$ cat src/rtl/pwm_pulse_decoder.sv
// Servo-style PWM receiver: measures high time and period at 1 us resolution,
// validates each frame, classifies rotation and flags loss of signal.
module pwm_pulse_decoder #(
  parameter int unsigned CLK_FREQ_MHZ  = 100,
  parameter int unsigned MIN_PULSE_US  = 500,
  parameter int unsigned MAX_PULSE_US  = 2500,
  parameter int unsigned MIN_PERIOD_US = 5000,
  parameter int unsigned TIMEOUT_US    = 25000,
  parameter int unsigned DEADBAND_US   = 20
) (
  input  logic        clk,
  input  logic        reset,
  input  logic        enable,
  input  logic        pwm_in,
  output logic [11:0] pulse_us,
  output logic [15:0] period_us,
  output logic [1:0]  rotation,
  output logic        valid,
  output logic        frame_err,
  output logic        signal_lost
);

  localparam int unsigned PW = (CLK_FREQ_MHZ > 1) ? $clog2(CLK_FREQ_MHZ) : 1;
  localparam int unsigned IW = $clog2(TIMEOUT_US + 1);
  localparam logic [PW-1:0] PRESC_TC  = PW'(CLK_FREQ_MHZ - 1);
  localparam logic [IW-1:0] TIMEOUT   = IW'(TIMEOUT_US);
  localparam logic [11:0]   MIN_PULSE = 12'(MIN_PULSE_US);
  localparam logic [11:0]   MAX_PULSE = 12'(MAX_PULSE_US);
  localparam logic [15:0]   MIN_PER   = 16'(MIN_PERIOD_US);
  localparam logic [11:0]   FWD_TH    = 12'(1500 + DEADBAND_US);
  localparam logic [11:0]   REV_TH    = 12'(1500 - DEADBAND_US);

  typedef enum logic [1:0] {IDLE, HIGH, LOW} state_t;

  state_t        state, state_n;
  logic [2:0]    sync;
  logic [PW-1:0] presc, presc_n;
  logic [11:0]   hi_cnt, hi_n, hi_end, hi_lat, hi_lat_n, pulse_n;
  logic [15:0]   per_cnt, per_n, per_end, period_n;
  logic [IW-1:0] idle_cnt, idle_n;
  logic [1:0]    rot_n;
  logic          valid_n, err_n, lost_n;
  logic          rise, fall, any_edge, tick, timeout, accept;

  always_ff @(posedge clk or posedge reset) begin
    if (reset) sync <= '0;
    else       sync <= {sync[1:0], pwm_in};
  end

  assign rise     = sync[1] & ~sync[2];
  assign fall     = ~sync[1] & sync[2];
  assign any_edge = rise | fall;
  assign tick     = (presc == PRESC_TC);
  assign timeout  = (idle_cnt >= TIMEOUT) && !any_edge;

  // Include the tick of the closing cycle so captured values are exact.
  assign hi_end  = (tick && hi_cnt  != '1) ? hi_cnt  + 12'd1 : hi_cnt;
  assign per_end = (tick && per_cnt != '1) ? per_cnt + 16'd1 : per_cnt;
  assign accept  = (hi_lat >= MIN_PULSE) && (hi_lat <= MAX_PULSE) && (per_end >= MIN_PER);

  always_comb begin
    state_n  = state;
    presc_n  = tick ? '0 : presc + 1'b1;
    hi_n     = hi_cnt;
    per_n    = per_cnt;
    idle_n   = any_edge ? '0 : ((tick && idle_cnt != '1) ? idle_cnt + 1'b1 : idle_cnt);
    hi_lat_n = hi_lat;
    pulse_n  = pulse_us;
    period_n = period_us;
    rot_n    = rotation;
    valid_n  = 1'b0;
    err_n    = 1'b0;
    lost_n   = any_edge ? 1'b0 : signal_lost;
    if (rise) presc_n = '0;

    case (state)
      IDLE: begin
        hi_n  = '0;
        per_n = '0;
        if (rise) state_n = HIGH;
      end
      HIGH: begin
        hi_n  = hi_end;
        per_n = per_end;
        if (fall) begin
          state_n  = LOW;
          hi_lat_n = hi_end;
        end
      end
      LOW: begin
        per_n = per_end;
        if (rise) begin
          state_n = HIGH;
          hi_n    = '0;
          per_n   = '0;
          if (accept) begin
            pulse_n  = hi_lat;
            period_n = per_end;
            rot_n    = (hi_lat > FWD_TH) ? 2'b01 : ((hi_lat < REV_TH) ? 2'b10 : 2'b00);
            valid_n  = 1'b1;
          end else begin
            err_n = 1'b1;
          end
        end
      end
      default: state_n = IDLE;
    endcase

    if (timeout) begin
      state_n = IDLE;
      lost_n  = 1'b1;
      rot_n   = 2'b00;
    end

    // Disabled: park in IDLE with counters cleared; reported values hold.
    if (!enable) begin
      state_n  = IDLE;
      presc_n  = '0;
      hi_n     = '0;
      per_n    = '0;
      idle_n   = '0;
      hi_lat_n = hi_lat;
      pulse_n  = pulse_us;
      period_n = period_us;
      rot_n    = rotation;
      valid_n  = 1'b0;
      err_n    = 1'b0;
      lost_n   = signal_lost;
    end
  end

  always_ff @(posedge clk or posedge reset) begin
    if (reset) begin
      state       <= IDLE;
      presc       <= '0;
      hi_cnt      <= '0;
      per_cnt     <= '0;
      idle_cnt    <= '0;
      hi_lat      <= '0;
      pulse_us    <= '0;
      period_us   <= '0;
      rotation    <= '0;
      valid       <= 1'b0;
      frame_err   <= 1'b0;
      signal_lost <= 1'b0;
    end else begin
      state       <= state_n;
      presc       <= presc_n;
      hi_cnt      <= hi_n;
      per_cnt     <= per_n;
      idle_cnt    <= idle_n;
      hi_lat      <= hi_lat_n;
      pulse_us    <= pulse_n;
      period_us   <= period_n;
      rotation    <= rot_n;
      valid       <= valid_n;
      frame_err   <= err_n;
      signal_lost <= lost_n;
    end
  end

endmodule

$ cat config.mk
export PLATFORM = asap7
export DESIGN_NAME = pwm_pulse_decoder
export DESIGN_NICKNAME = d
export VERILOG_FILES = /design/src/rtl/pwm_pulse_decoder.sv
export SDC_FILE = /design/constraint.sdc
export NUM_CORES = 1
export LEC_CHECK = 0
export ABC_AREA = 1
export CORE_ASPECT_RATIO = 0.8
export CORE_UTILIZATION = 30
export CORNER = WC
export CTS_CLUSTER_DIAMETER = 5
export DETAILED_ROUTE_END_ITERATION = 8
export DONT_BUFFER_PORTS = 1
export GPL_TIMING_DRIVEN = 0
export PLACE_DENSITY_LB_ADDON = 0.08
export SYNTH_ARGS = -nofsm -noshare
export SYNTH_HDL_FRONTEND = slang
export SYNTH_SLANG_ARGS = --single-unit
export TNS_END_PERCENT = 50
$ cat constraint.sdc
# times in ps, capacitances in fF
create_clock -name clk -period 1790 [get_ports clk]
set_input_delay 179 -clock clk [delete_from_list [all_inputs] [get_ports clk]]
set_output_delay 179 -clock clk [all_outputs]
set_load 5 [all_outputs]
==> results of run 1 <==
[registers in the layout, indices dropped and copies added, names as in the netlist]
register	cells
per_cnt	16
rotation	2
pulse_us	12
presc	7
valid	1
state	2
sync	3
hi_lat	12
frame_err	1
period_us	16
idle_cnt	15
signal_lost	1
hi_cnt	12
[stage by stage]
stage	hold slack, ps	util	setup slack [ps]	instances
after global placement	69.2	0.331	968	890
after detailed placement	70.0	0.334	1053	893
final	44.3	0.341	1049	909
after floorplan	67.2	-	1139	774
after CTS	37.2	0.341	1045	909
after global routing	30.6	0.341	1015	909
[placed cells by master, fill, tap and decap left out, drive strengths merged]
cell,n
AND2,20
AND3,23
AND4,2
AO21,17
AO22,3
AO32,16
AOI21,19
AOI211,2
AOI221,1
BUF,55
DFFASRHQN,100
INV,130
NAND2,66
NAND3,39
NOR2,80
NOR3,4
OA21,16
OAI21,56
OAI22,6
OR3,9
OR4,5
TIEHI,100
XNOR2,1
XOR2,23
[kinds of logic (layout without fill, tap and decap cells)]
family / after synthesis / count (layout)
simple gates: 248 / 248
buf+inv: 166 / 185
compound gates: 136 / 136
flops: 100 / 100
xor+xnor: 24 / 24
other cells: 1 / 100
[where the power goes]
group / leakage (nW) / switching (W) / internal (W)
Clock: 34.8 / 0.0000174 / 0.0000152
Sequential: 226 / 0.00000148 / 0.0000374
Combinational: 817 / 0.0000103 / 0.00000491
[final timing paths]
path                             from            end  slack [ps]  cells past startpoint
max reg2reg                per_cnt[6]  period_us[10]        1049                     14
max in group asynchronous       reset    pulse_us[9]        1581                      3
min reg2reg                   sync[0]        sync[1]          64                      1
max                        per_cnt[6]  period_us[10]        1049                     14
min in group asynchronous       reset     hi_cnt[11]          63                      1
min                            pwm_in        sync[0]          44                      0
[per-layer routing]
metal	vias to the layer above	track usage
M1	2240	-
M2	3429	0.170
M3	169	0.106
M4	33	0.0183
M5	0	0.0139
M6	0	0
M7	-	0
[cell type report]
cell class	instances	area, um2	area share
inverters	128	5.67	0.0535
plain buffers	38	4.04	0.0381
well taps	116	3.38	0.0319
flip-flops and latches	100	37.9	0.358
repair buffers	3	0.962	0.00908
multi-input cells	408	47.7	0.450
clock buffers	14	1.82	0.0172
clock inverters	2	0.160	0.00151
tie cells	100	4.37	0.0413
==> run metrics, run 1 <==
status=completed; post-synthesis sequential area ratio=0.398; gr usage total=0.0622; worst path cell trace=NOR2x2, NAND2x2, NOR2x2, AOI21x1, BUFx6f, AOI21x1, NOR2x2, NOR2x1, NAND2x1, NAND3x1, AOI21x1, BUFx12f, NAND3x1, OAI21x1; overall die height=17.9 um; post-synthesis simple-gate area fraction=0.297; max-slew violations=0; largest cells by area after synthesis=DFFASRHQNx1 40%, OAI21x1 6.9%, NOR2x1 6.6%; DR iter-0 viols=100; setup TNS=0 ps; largest area contributor in the netlist=DFFASRHQNx1; CP top delay family=simple AND/OR/NAND/NOR gates; largest net degree at the start of global routing=31; Antenna Nets Post-Route=0; number of global-route vias before repair=5,401; crit path DAT=809 ps; CTS tree=done; final total power=0.0000878 W; cts bufs inserted=9; delay of the slowest critical-path stage=140 ps; slowest CP cell=DFFASRHQNx1; Mapped Cells=675; fraction of the mapped netlist area in adder cells=0; fin nets=792; unique cell type count in the Yosys netlist=32; count leader, synth=INVx1; share of cells above drive strength 1=0.194; yosys warns=1; Ant. Diodes=0; cell row count=58; total routed wirelength=1.92 mm; top cells by count, synth=126 x INVx1, 100 x DFFASRHQNx1, 72 x NOR2x1, 59 x NAND2x1, 56 x OAI21x1; largest family of logic cells by synthesized area=simple AND/OR/NAND/NOR gates; ys flop type=DFFASRHQNx1; CORE AREA=311 um2; Mean Syn Cell Area=0.141 um2; VDD IR-drop max=0.431 mV; Yosys top cell area share=0.398; Skew-Pair Late Insertion Delay=100 ps; Slew HR=0.473; Power Dens Cells=828 mW/mm2; Worst Setup End Kind=register; drt drc=0; PortBufs=0; DR WL M4=93 um; DR vias=5,871; Synth async-reset ratio=1.00; Synth Cell Area=95.3 um2; XOR/XNOR Fraction of Synth Area=0.0404; H-Tree Depth=3; Via-to-Cell Ratio=6.46; CTS Hold Bufs=0; Post-CTS Setup Inserts=0; complex-gate fraction of the synthesized area=0.163; Detailed Routing Iterations Pass 1=3; io pins=37; final RePlAce weighted congestion=0.541; setup violators final=0; post_cts resized=0; clock-pin slew on the worst setup and hold paths=45 ps; initial core utilization=0.306; min Tclk post-route=741 ps; Leakage=1080 nW; clk_skew=8.43 ps; Max FO, Critical Path=10; area delta synth->final=11.2%; Root Driver=BUFx4; max-cap violations=0; global route overflow=0; synthesis-stage register bit count=100; cell area after layout=106 um2; highest metal used=M5; worst hold-check path type=in2reg; dpl cell area=104 um2; required time of the critical path=1858 ps; CP Class=reg2reg; chip width=21.9 um; crit share post-route=0.414; clk buf depth=2; Clock Sinks=100; DR WL/cell=2.11 um; nature of the critical path startpoint=register; filler cell count=1,469; M2 WL=957 um; final hold violation count=0; first-pass GRT wire length=3.05 mm; die footprint=393 um2; M3 wire length=826 um; Least-Margin Pin Slew=169 ps; RSZ-0062 raised after global routing=false; DP HPWL=1.50 mm; Fmax achieved=1350 MHz; Buf+Inv Stages, Crit Path=2
No activity file was read; power rests on OpenSTA's default activity.
==> run 2: changes to the inputs <==
==> constraint.sdc (replaced) <==
# times in ps, capacitances in fF
create_clock -name clk -period 640 [get_ports clk]
set_input_delay 64 -clock clk [delete_from_list [all_inputs] [get_ports clk]]
set_output_delay 64 -clock clk [all_outputs]
set_load 5 [all_outputs]
==> run 2 against run 1 <==
Core utilization increased by 1.4 points. Clock skew increased by 1.5 ps. Final area increased by 4.0%. Clock power increased by 140%. Fmax increased by 19%. Hold slack got worse by 36 ps. Count of clock-buffer cells in the layout decreased by 3. Cell count increased by 6.2%. Critical endpoint is now pulse_us[6]. Wire length increased by 3.1%. Combinational power increased to 2.7 times the previous value.
==> run metrics, run 2 (synthesized netlist as in run 1, its figures left out) <==
Util after Layout=0.354; final total power=0.000232 W; chip width=21.9 um; cts bufs inserted=9; RR Startpoint=per_cnt[6]; Clock Sinks=100; filler cell count=1,512; min Tclk post-route=620 ps; drt drc=0; fraction of power spent switching nets=0.360; DR WL/cell=2.05 um; CORE AREA=311 um2; required time of the critical path=710 ps; final hold violation count=0; PnR worst setup slack=19.6 ps; crit path DAT=691 ps; Fmax achieved=1610 MHz; Detailed Routing Iterations Pass 1=2; Hold Crit Depth=4; Via-to-Cell Ratio=6.33; number of global-route vias before repair=5,702; first-pass GRT wire length=3.10 mm; cell row count=58; delay of the slowest critical-path stage=123 ps; total routed wirelength=1.98 mm; CP Class=reg2reg; die footprint=393 um2; io pins=37; slowest CP cell=DFFASRHQNx1; sequential power share=0.469; Ant. Diodes=0; flop-to-flop setup slack=20 ps; clock-pin slew on the worst setup and hold paths=48 ps; clk_skew=9.95 ps; Max FO, Critical Path=10; initial core utilization=0.306; VDD IR-drop max=1.11 mV; min-delay src=enable; leading cell type in the layout, fill and taps excluded=INVx1; max-slew violations=0; Antenna Nets Post-Route=0; gr usage total=0.0628; share of cells above drive strength 1=0.253; global route overflow=0; switching power=0.0000836 W; Crit Reg-Reg Endpoint=pulse_us[6]; DR iter-0 viols=84; Slew HR=0.472; Int Power=0.000147 W; R2R cell count=16; Skew-Pair Late Insertion Delay=103 ps; worst hold-check path type=in2reg; setup violators final=0; Clk pwr share=0.342; Leakage=1190 nW; dpl cell area=104 um2; Worst Setup End Kind=register; clk buf depth=2; most frequent cells in the layout=123 x INVx1, 100 x DFFASRHQNx1, 100 x TIEHIx1; area delta synth->final=15.7%; biggest regs=per_cnt (16), period_us (16), idle_cnt (15); DP HPWL=1.50 mm; DR vias=6,111; max-cap violations=0; overall die height=17.9 um; smallest hold slack=8.76 ps; Root Driver=BUFx4; Power Dens Cells=2100 mW/mm2; fin nets=848; final RePlAce weighted congestion=0.536; nature of the critical path startpoint=register; Least-Margin Pin Slew=169 ps; worst slack, placed=-96.7 ps; PortBufs=0; worst path cell trace=NOR2x2, NAND2x2, NOR2x2, NAND2x2, NAND2x2, BUFx12f, NOR2x1, NOR2x2, NOR2x1, NAND2x1, NAND3x1, AOI21x1, BUFx6f, BUFx12f, NAND3x2, OAI21x1; hold endpoint=signal_lost; cell area after layout=110 um2; Comb power frac=0.189; status=completed; crit share post-route=0.969; H-Tree Depth=3; CTS tree=done; largest net degree at the start of global routing=35
[run 2: final cells by class]
type	count	area (um2)	area share
plain buffers	38	4.08	0.0370
clock buffers	11	1.17	0.0106
clock inverters	5	0.437	0.00397
inverters	128	5.70	0.0517
multi-input cells	408	47.9	0.434
flip-flops and latches	100	37.9	0.344
well taps	116	3.38	0.0307
tie cells	100	4.37	0.0397
repair buffers	59	5.38	0.0488
[run 2: worst max-delay path by stage]
stage | start | endpoint | slack [ps] | cells past startpoint
after CTS | per_cnt[6] | period_us[8] | 1 | 15
final | per_cnt[6] | pulse_us[6] | 20 | 16
after global placement | per_cnt[6] | period_us[13] | -96 | 14
after global routing | per_cnt[4] | period_us[11] | -4 | 15
after detailed placement | per_cnt[6] | period_us[13] | -97 | 14
after floorplan | per_cnt[6] | rotation[0] | -11 | 14
[run 2: worst max-delay path, delay by kind of cell, from the launching register on]
family                 cells  cell delay (ps)
and+or+nand+nor           11              296
DFF                        1              123
buffers and inverters      3              118
AOI/OAI and AO/OA          2               36
[run 2: layer usage]
| metal | GRT usage | part of all wire | up-vias | wire length [um] |
|---|---|---|---|---|
| M7 | 0 | 0 | - | 0 |
| M2 | 0.164 | 0.48 | 3559 | 954 |
| M4 | 0.0164 | 0.046 | 29 | 90 |
| M6 | 0 | 0 | 0 | 0 |
| M1 | - | - | 2352 | - |
| M3 | 0.115 | 0.45 | 171 | 891 |
| M5 | 0.0137 | 0.019 | 0 | 38 |
[run 2: through the flow]
stage / setup TNS, ps / instances
2_1_floorplan: -238 / 774
3_3_place_gp: -8599 / 890
3_5_place_dp: -2740 / 893
4_1_cts: 0 / 943
5_1_grt: -19.5 / 965
6_report: 0 / 965
[run 2: timing repair]
item | 4_1_cts | 5_1_grt
hold buffers | 6 | 0
gates resized for setup | 3 | 6
setup buffers | 28 | 22
setup endpoints to repair | 32 | 32
pin swaps | 6 | 13
hold endpoints to repair | 28 | 0
[run 2: power groups by stage]
| stage | logic, W | clock network (W) | registers (W) |
|---|---|---|---|
| after floorplan | 0.0000366 | 0 | 0.000112 |
| after global placement | 0.0000416 | 0 | 0.000113 |
| after detailed placement | 0.0000432 | 0 | 0.000112 |
| after CTS | 0.0000442 | 0.0000830 | 0.000109 |
| after global routing | 0.0000470 | 0.0000867 | 0.000109 |
| final | 0.0000439 | 0.0000794 | 0.000109 |
==> run 3: changes to the inputs <==
--- a/config.mk
+++ b/config.mk
@@ -14,6 +14,7 @@
 export DONT_BUFFER_PORTS = 1
 export GPL_TIMING_DRIVEN = 0
 export PLACE_DENSITY_LB_ADDON = 0.08
+export SLEW_MARGIN = 20
 export SYNTH_ARGS = -nofsm -noshare
 export SYNTH_HDL_FRONTEND = slang
 export SYNTH_SLANG_ARGS = --single-unit
==> constraint.sdc (replaced) <==
# times in ps, capacitances in fF
create_clock -name clk -period 640 [get_ports clk]
set_input_delay 64 -clock clk [delete_from_list [all_inputs] [get_ports clk]]
set_output_delay 64 -clock clk [all_outputs]
set_load 0.5 [all_outputs]
==> run 3 against run 2 <==
Non-clock buffer count rose by 4. Global-route usage barely moved. Hold slack improved by 3.2 ps. Wire length fell by 0.10%. Die area did not move. First-iteration DRC count rose by 75%. Critical endpoint is now period_us[11]. Power rose by 0.67%. Worst setup slack improved by 5.9 ps. Fmax rose by 0.96%. Critical path type unchanged. Clock power rose by 1%. Clock skew fell by 0.33 ps. Register-to-register slack improved by 6 ps.
==> run metrics, run 3 (synthesized netlist as in run 1, its figures left out) <==
status=completed; Antenna Nets Post-Route=0; Buf+Inv Stages, Crit Path=4; M3 wire length=884 um; clk buf depth=2; setup violators final=0; DR vias=6,122; drt drc=0; final RePlAce weighted congestion=0.536; Slew HR=0.468; DR WL M4=94 um; io pins=37; cell row count=58; Max FO, Critical Path=10; filler cell count=1,506; CTS tree=done; worst hold-check path type=in2reg; fin nets=852; Ant. Diodes=0; initial core utilization=0.306; max-cap violations=0; Fmax achieved=1630 MHz; die footprint=393 um2; DP HPWL=1.51 mm; RSZ-0062 raised after global routing=true; share of cells above drive strength 1=0.258; Detailed Routing Iterations Pass 1=2; final hold violation count=0; flop-to-flop setup slack=26 ps; H-Tree Depth=3; cts bufs inserted=9; Leakage=1200 nW; setup TNS=0 ps; required time of the critical path=711 ps; Via-to-Cell Ratio=6.32; global route overflow=0; overall die height=17.9 um; nature of the critical path startpoint=register; area delta synth->final=16.2%; clk_skew=9.62 ps; M2 WL=952 um; min Tclk post-route=614 ps; CP top delay family=simple AND/OR/NAND/NOR gates; crit path DAT=685 ps; Clock Sinks=100; biggest regs=per_cnt (16), period_us (16), idle_cnt (15); VDD IR-drop max=0.828 mV; Root Driver=BUFx4; max-slew violations=0; leading cell type in the layout, fill and taps excluded=INVx1; most frequent cells in the layout=122 x INVx1, 100 x DFFASRHQNx1, 100 x TIEHIx1; CORE AREA=311 um2; DR WL/cell=2.04 um; number of global-route vias before repair=5,668; slowest CP cell=DFFASRHQNx1; Skew-Pair Late Insertion Delay=102 ps; delay of the slowest critical-path stage=106 ps; Power Dens Cells=2110 mW/mm2; largest net degree at the start of global routing=26; total routed wirelength=1.97 mm; first-pass GRT wire length=3.09 mm; Least-Margin Pin Slew=170 ps; Worst Setup End Kind=register; clock-pin slew on the worst setup and hold paths=46 ps; PortBufs=0; crit share post-route=0.960; smallest hold slack=11.9 ps; gr usage total=0.0629; worst path cell trace=BUFx3, NOR2x1, NAND3x1, INVx1, NAND2x1, XOR2x2, OAI21x1, NOR2x1, NAND2x1, NOR3x1, OAI21x1, NOR2x1, BUFx6f, BUFx12f, OAI21x1; DR iter-0 viols=147; CP Class=reg2reg; chip width=21.9 um
[run 3: cell types whose count changed in the layout (fill, tap and decap cells not counted)]
cell	before	now
BUFx12f	6	8
BUFx16f	2	1
INVx3	2	4
INVx4	3	2
BUFx3	8	7
BUFx10	0	1
INVx1	123	122
BUFx2	72	76
BUFx8	1	0
[run 3: where the power goes]
group          internal (W)  switching, W
registers          0.000105    0.00000391
clock network     0.0000294     0.0000509
logic             0.0000145     0.0000291
[run 3: layer usage]
| metal | share of wire | global-route usage |
|---|---|---|
| M7 | 0 | 0 |
| M6 | 0 | 0 |
| M4 | 0.048 | 0.0171 |
| M2 | 0.48 | 0.165 |
| M5 | 0.021 | 0.0144 |
| M3 | 0.45 | 0.113 |
[run 3: path summary, 6_finish.rpt]
path	start	end	depth (start not counted)
hold / removal	enable	signal_lost	4
min in group asynchronous	reset	state[0]	4
max in group asynchronous	reset	period_us[15]	6
setup reg to reg	per_cnt[4]	period_us[11]	15
setup / recovery	per_cnt[4]	period_us[11]	15
hold reg to reg	sync[0]	sync[1]	1
[run 3: area by class of cell]
class | count | area [um2] | area share
multi-input combinational | 408 | 47.9 | 0.432
sequential | 100 | 37.9 | 0.342
timing repair buffer | 63 | 5.79 | 0.0523
inverter | 128 | 5.73 | 0.0517
tie | 100 | 4.37 | 0.0395
buffer | 38 | 4.08 | 0.0369
tap | 116 | 3.38 | 0.0305
clock buffer | 11 | 1.20 | 0.0108
clock inverter | 5 | 0.423 | 0.00382
[run 3: worst min-delay path: stages]
cell    delay (ps)
INVx1           12
OA21x2          38
NOR2x1          14
INVx1           12
[run 3: timing repair]
action / 4_1_cts / 5_1_grt
resized for setup: 3 / 8
hold buffers: 6 / 1
setup endpoints to repair: 32 / 32
setup buffers: 26 / 26
pin swaps: 6 / 18
hold endpoints to repair: 55 / 1
[run 3: stage by stage]
step           power, W  worst slack [ps]  instance area [um2]   util  std cells
2_1_floorplan  0.000149             -10.8                 99.7      -        774
5_1_grt        0.000244             -6.40                  111  0.356        969
3_3_place_gp   0.000155             -95.7                  103  0.331        890
3_5_place_dp   0.000156             -93.7                  104  0.335        894
4_1_cts        0.000237            0.0146                  109  0.349        942
6_report       0.000234              25.5                  111  0.356        969
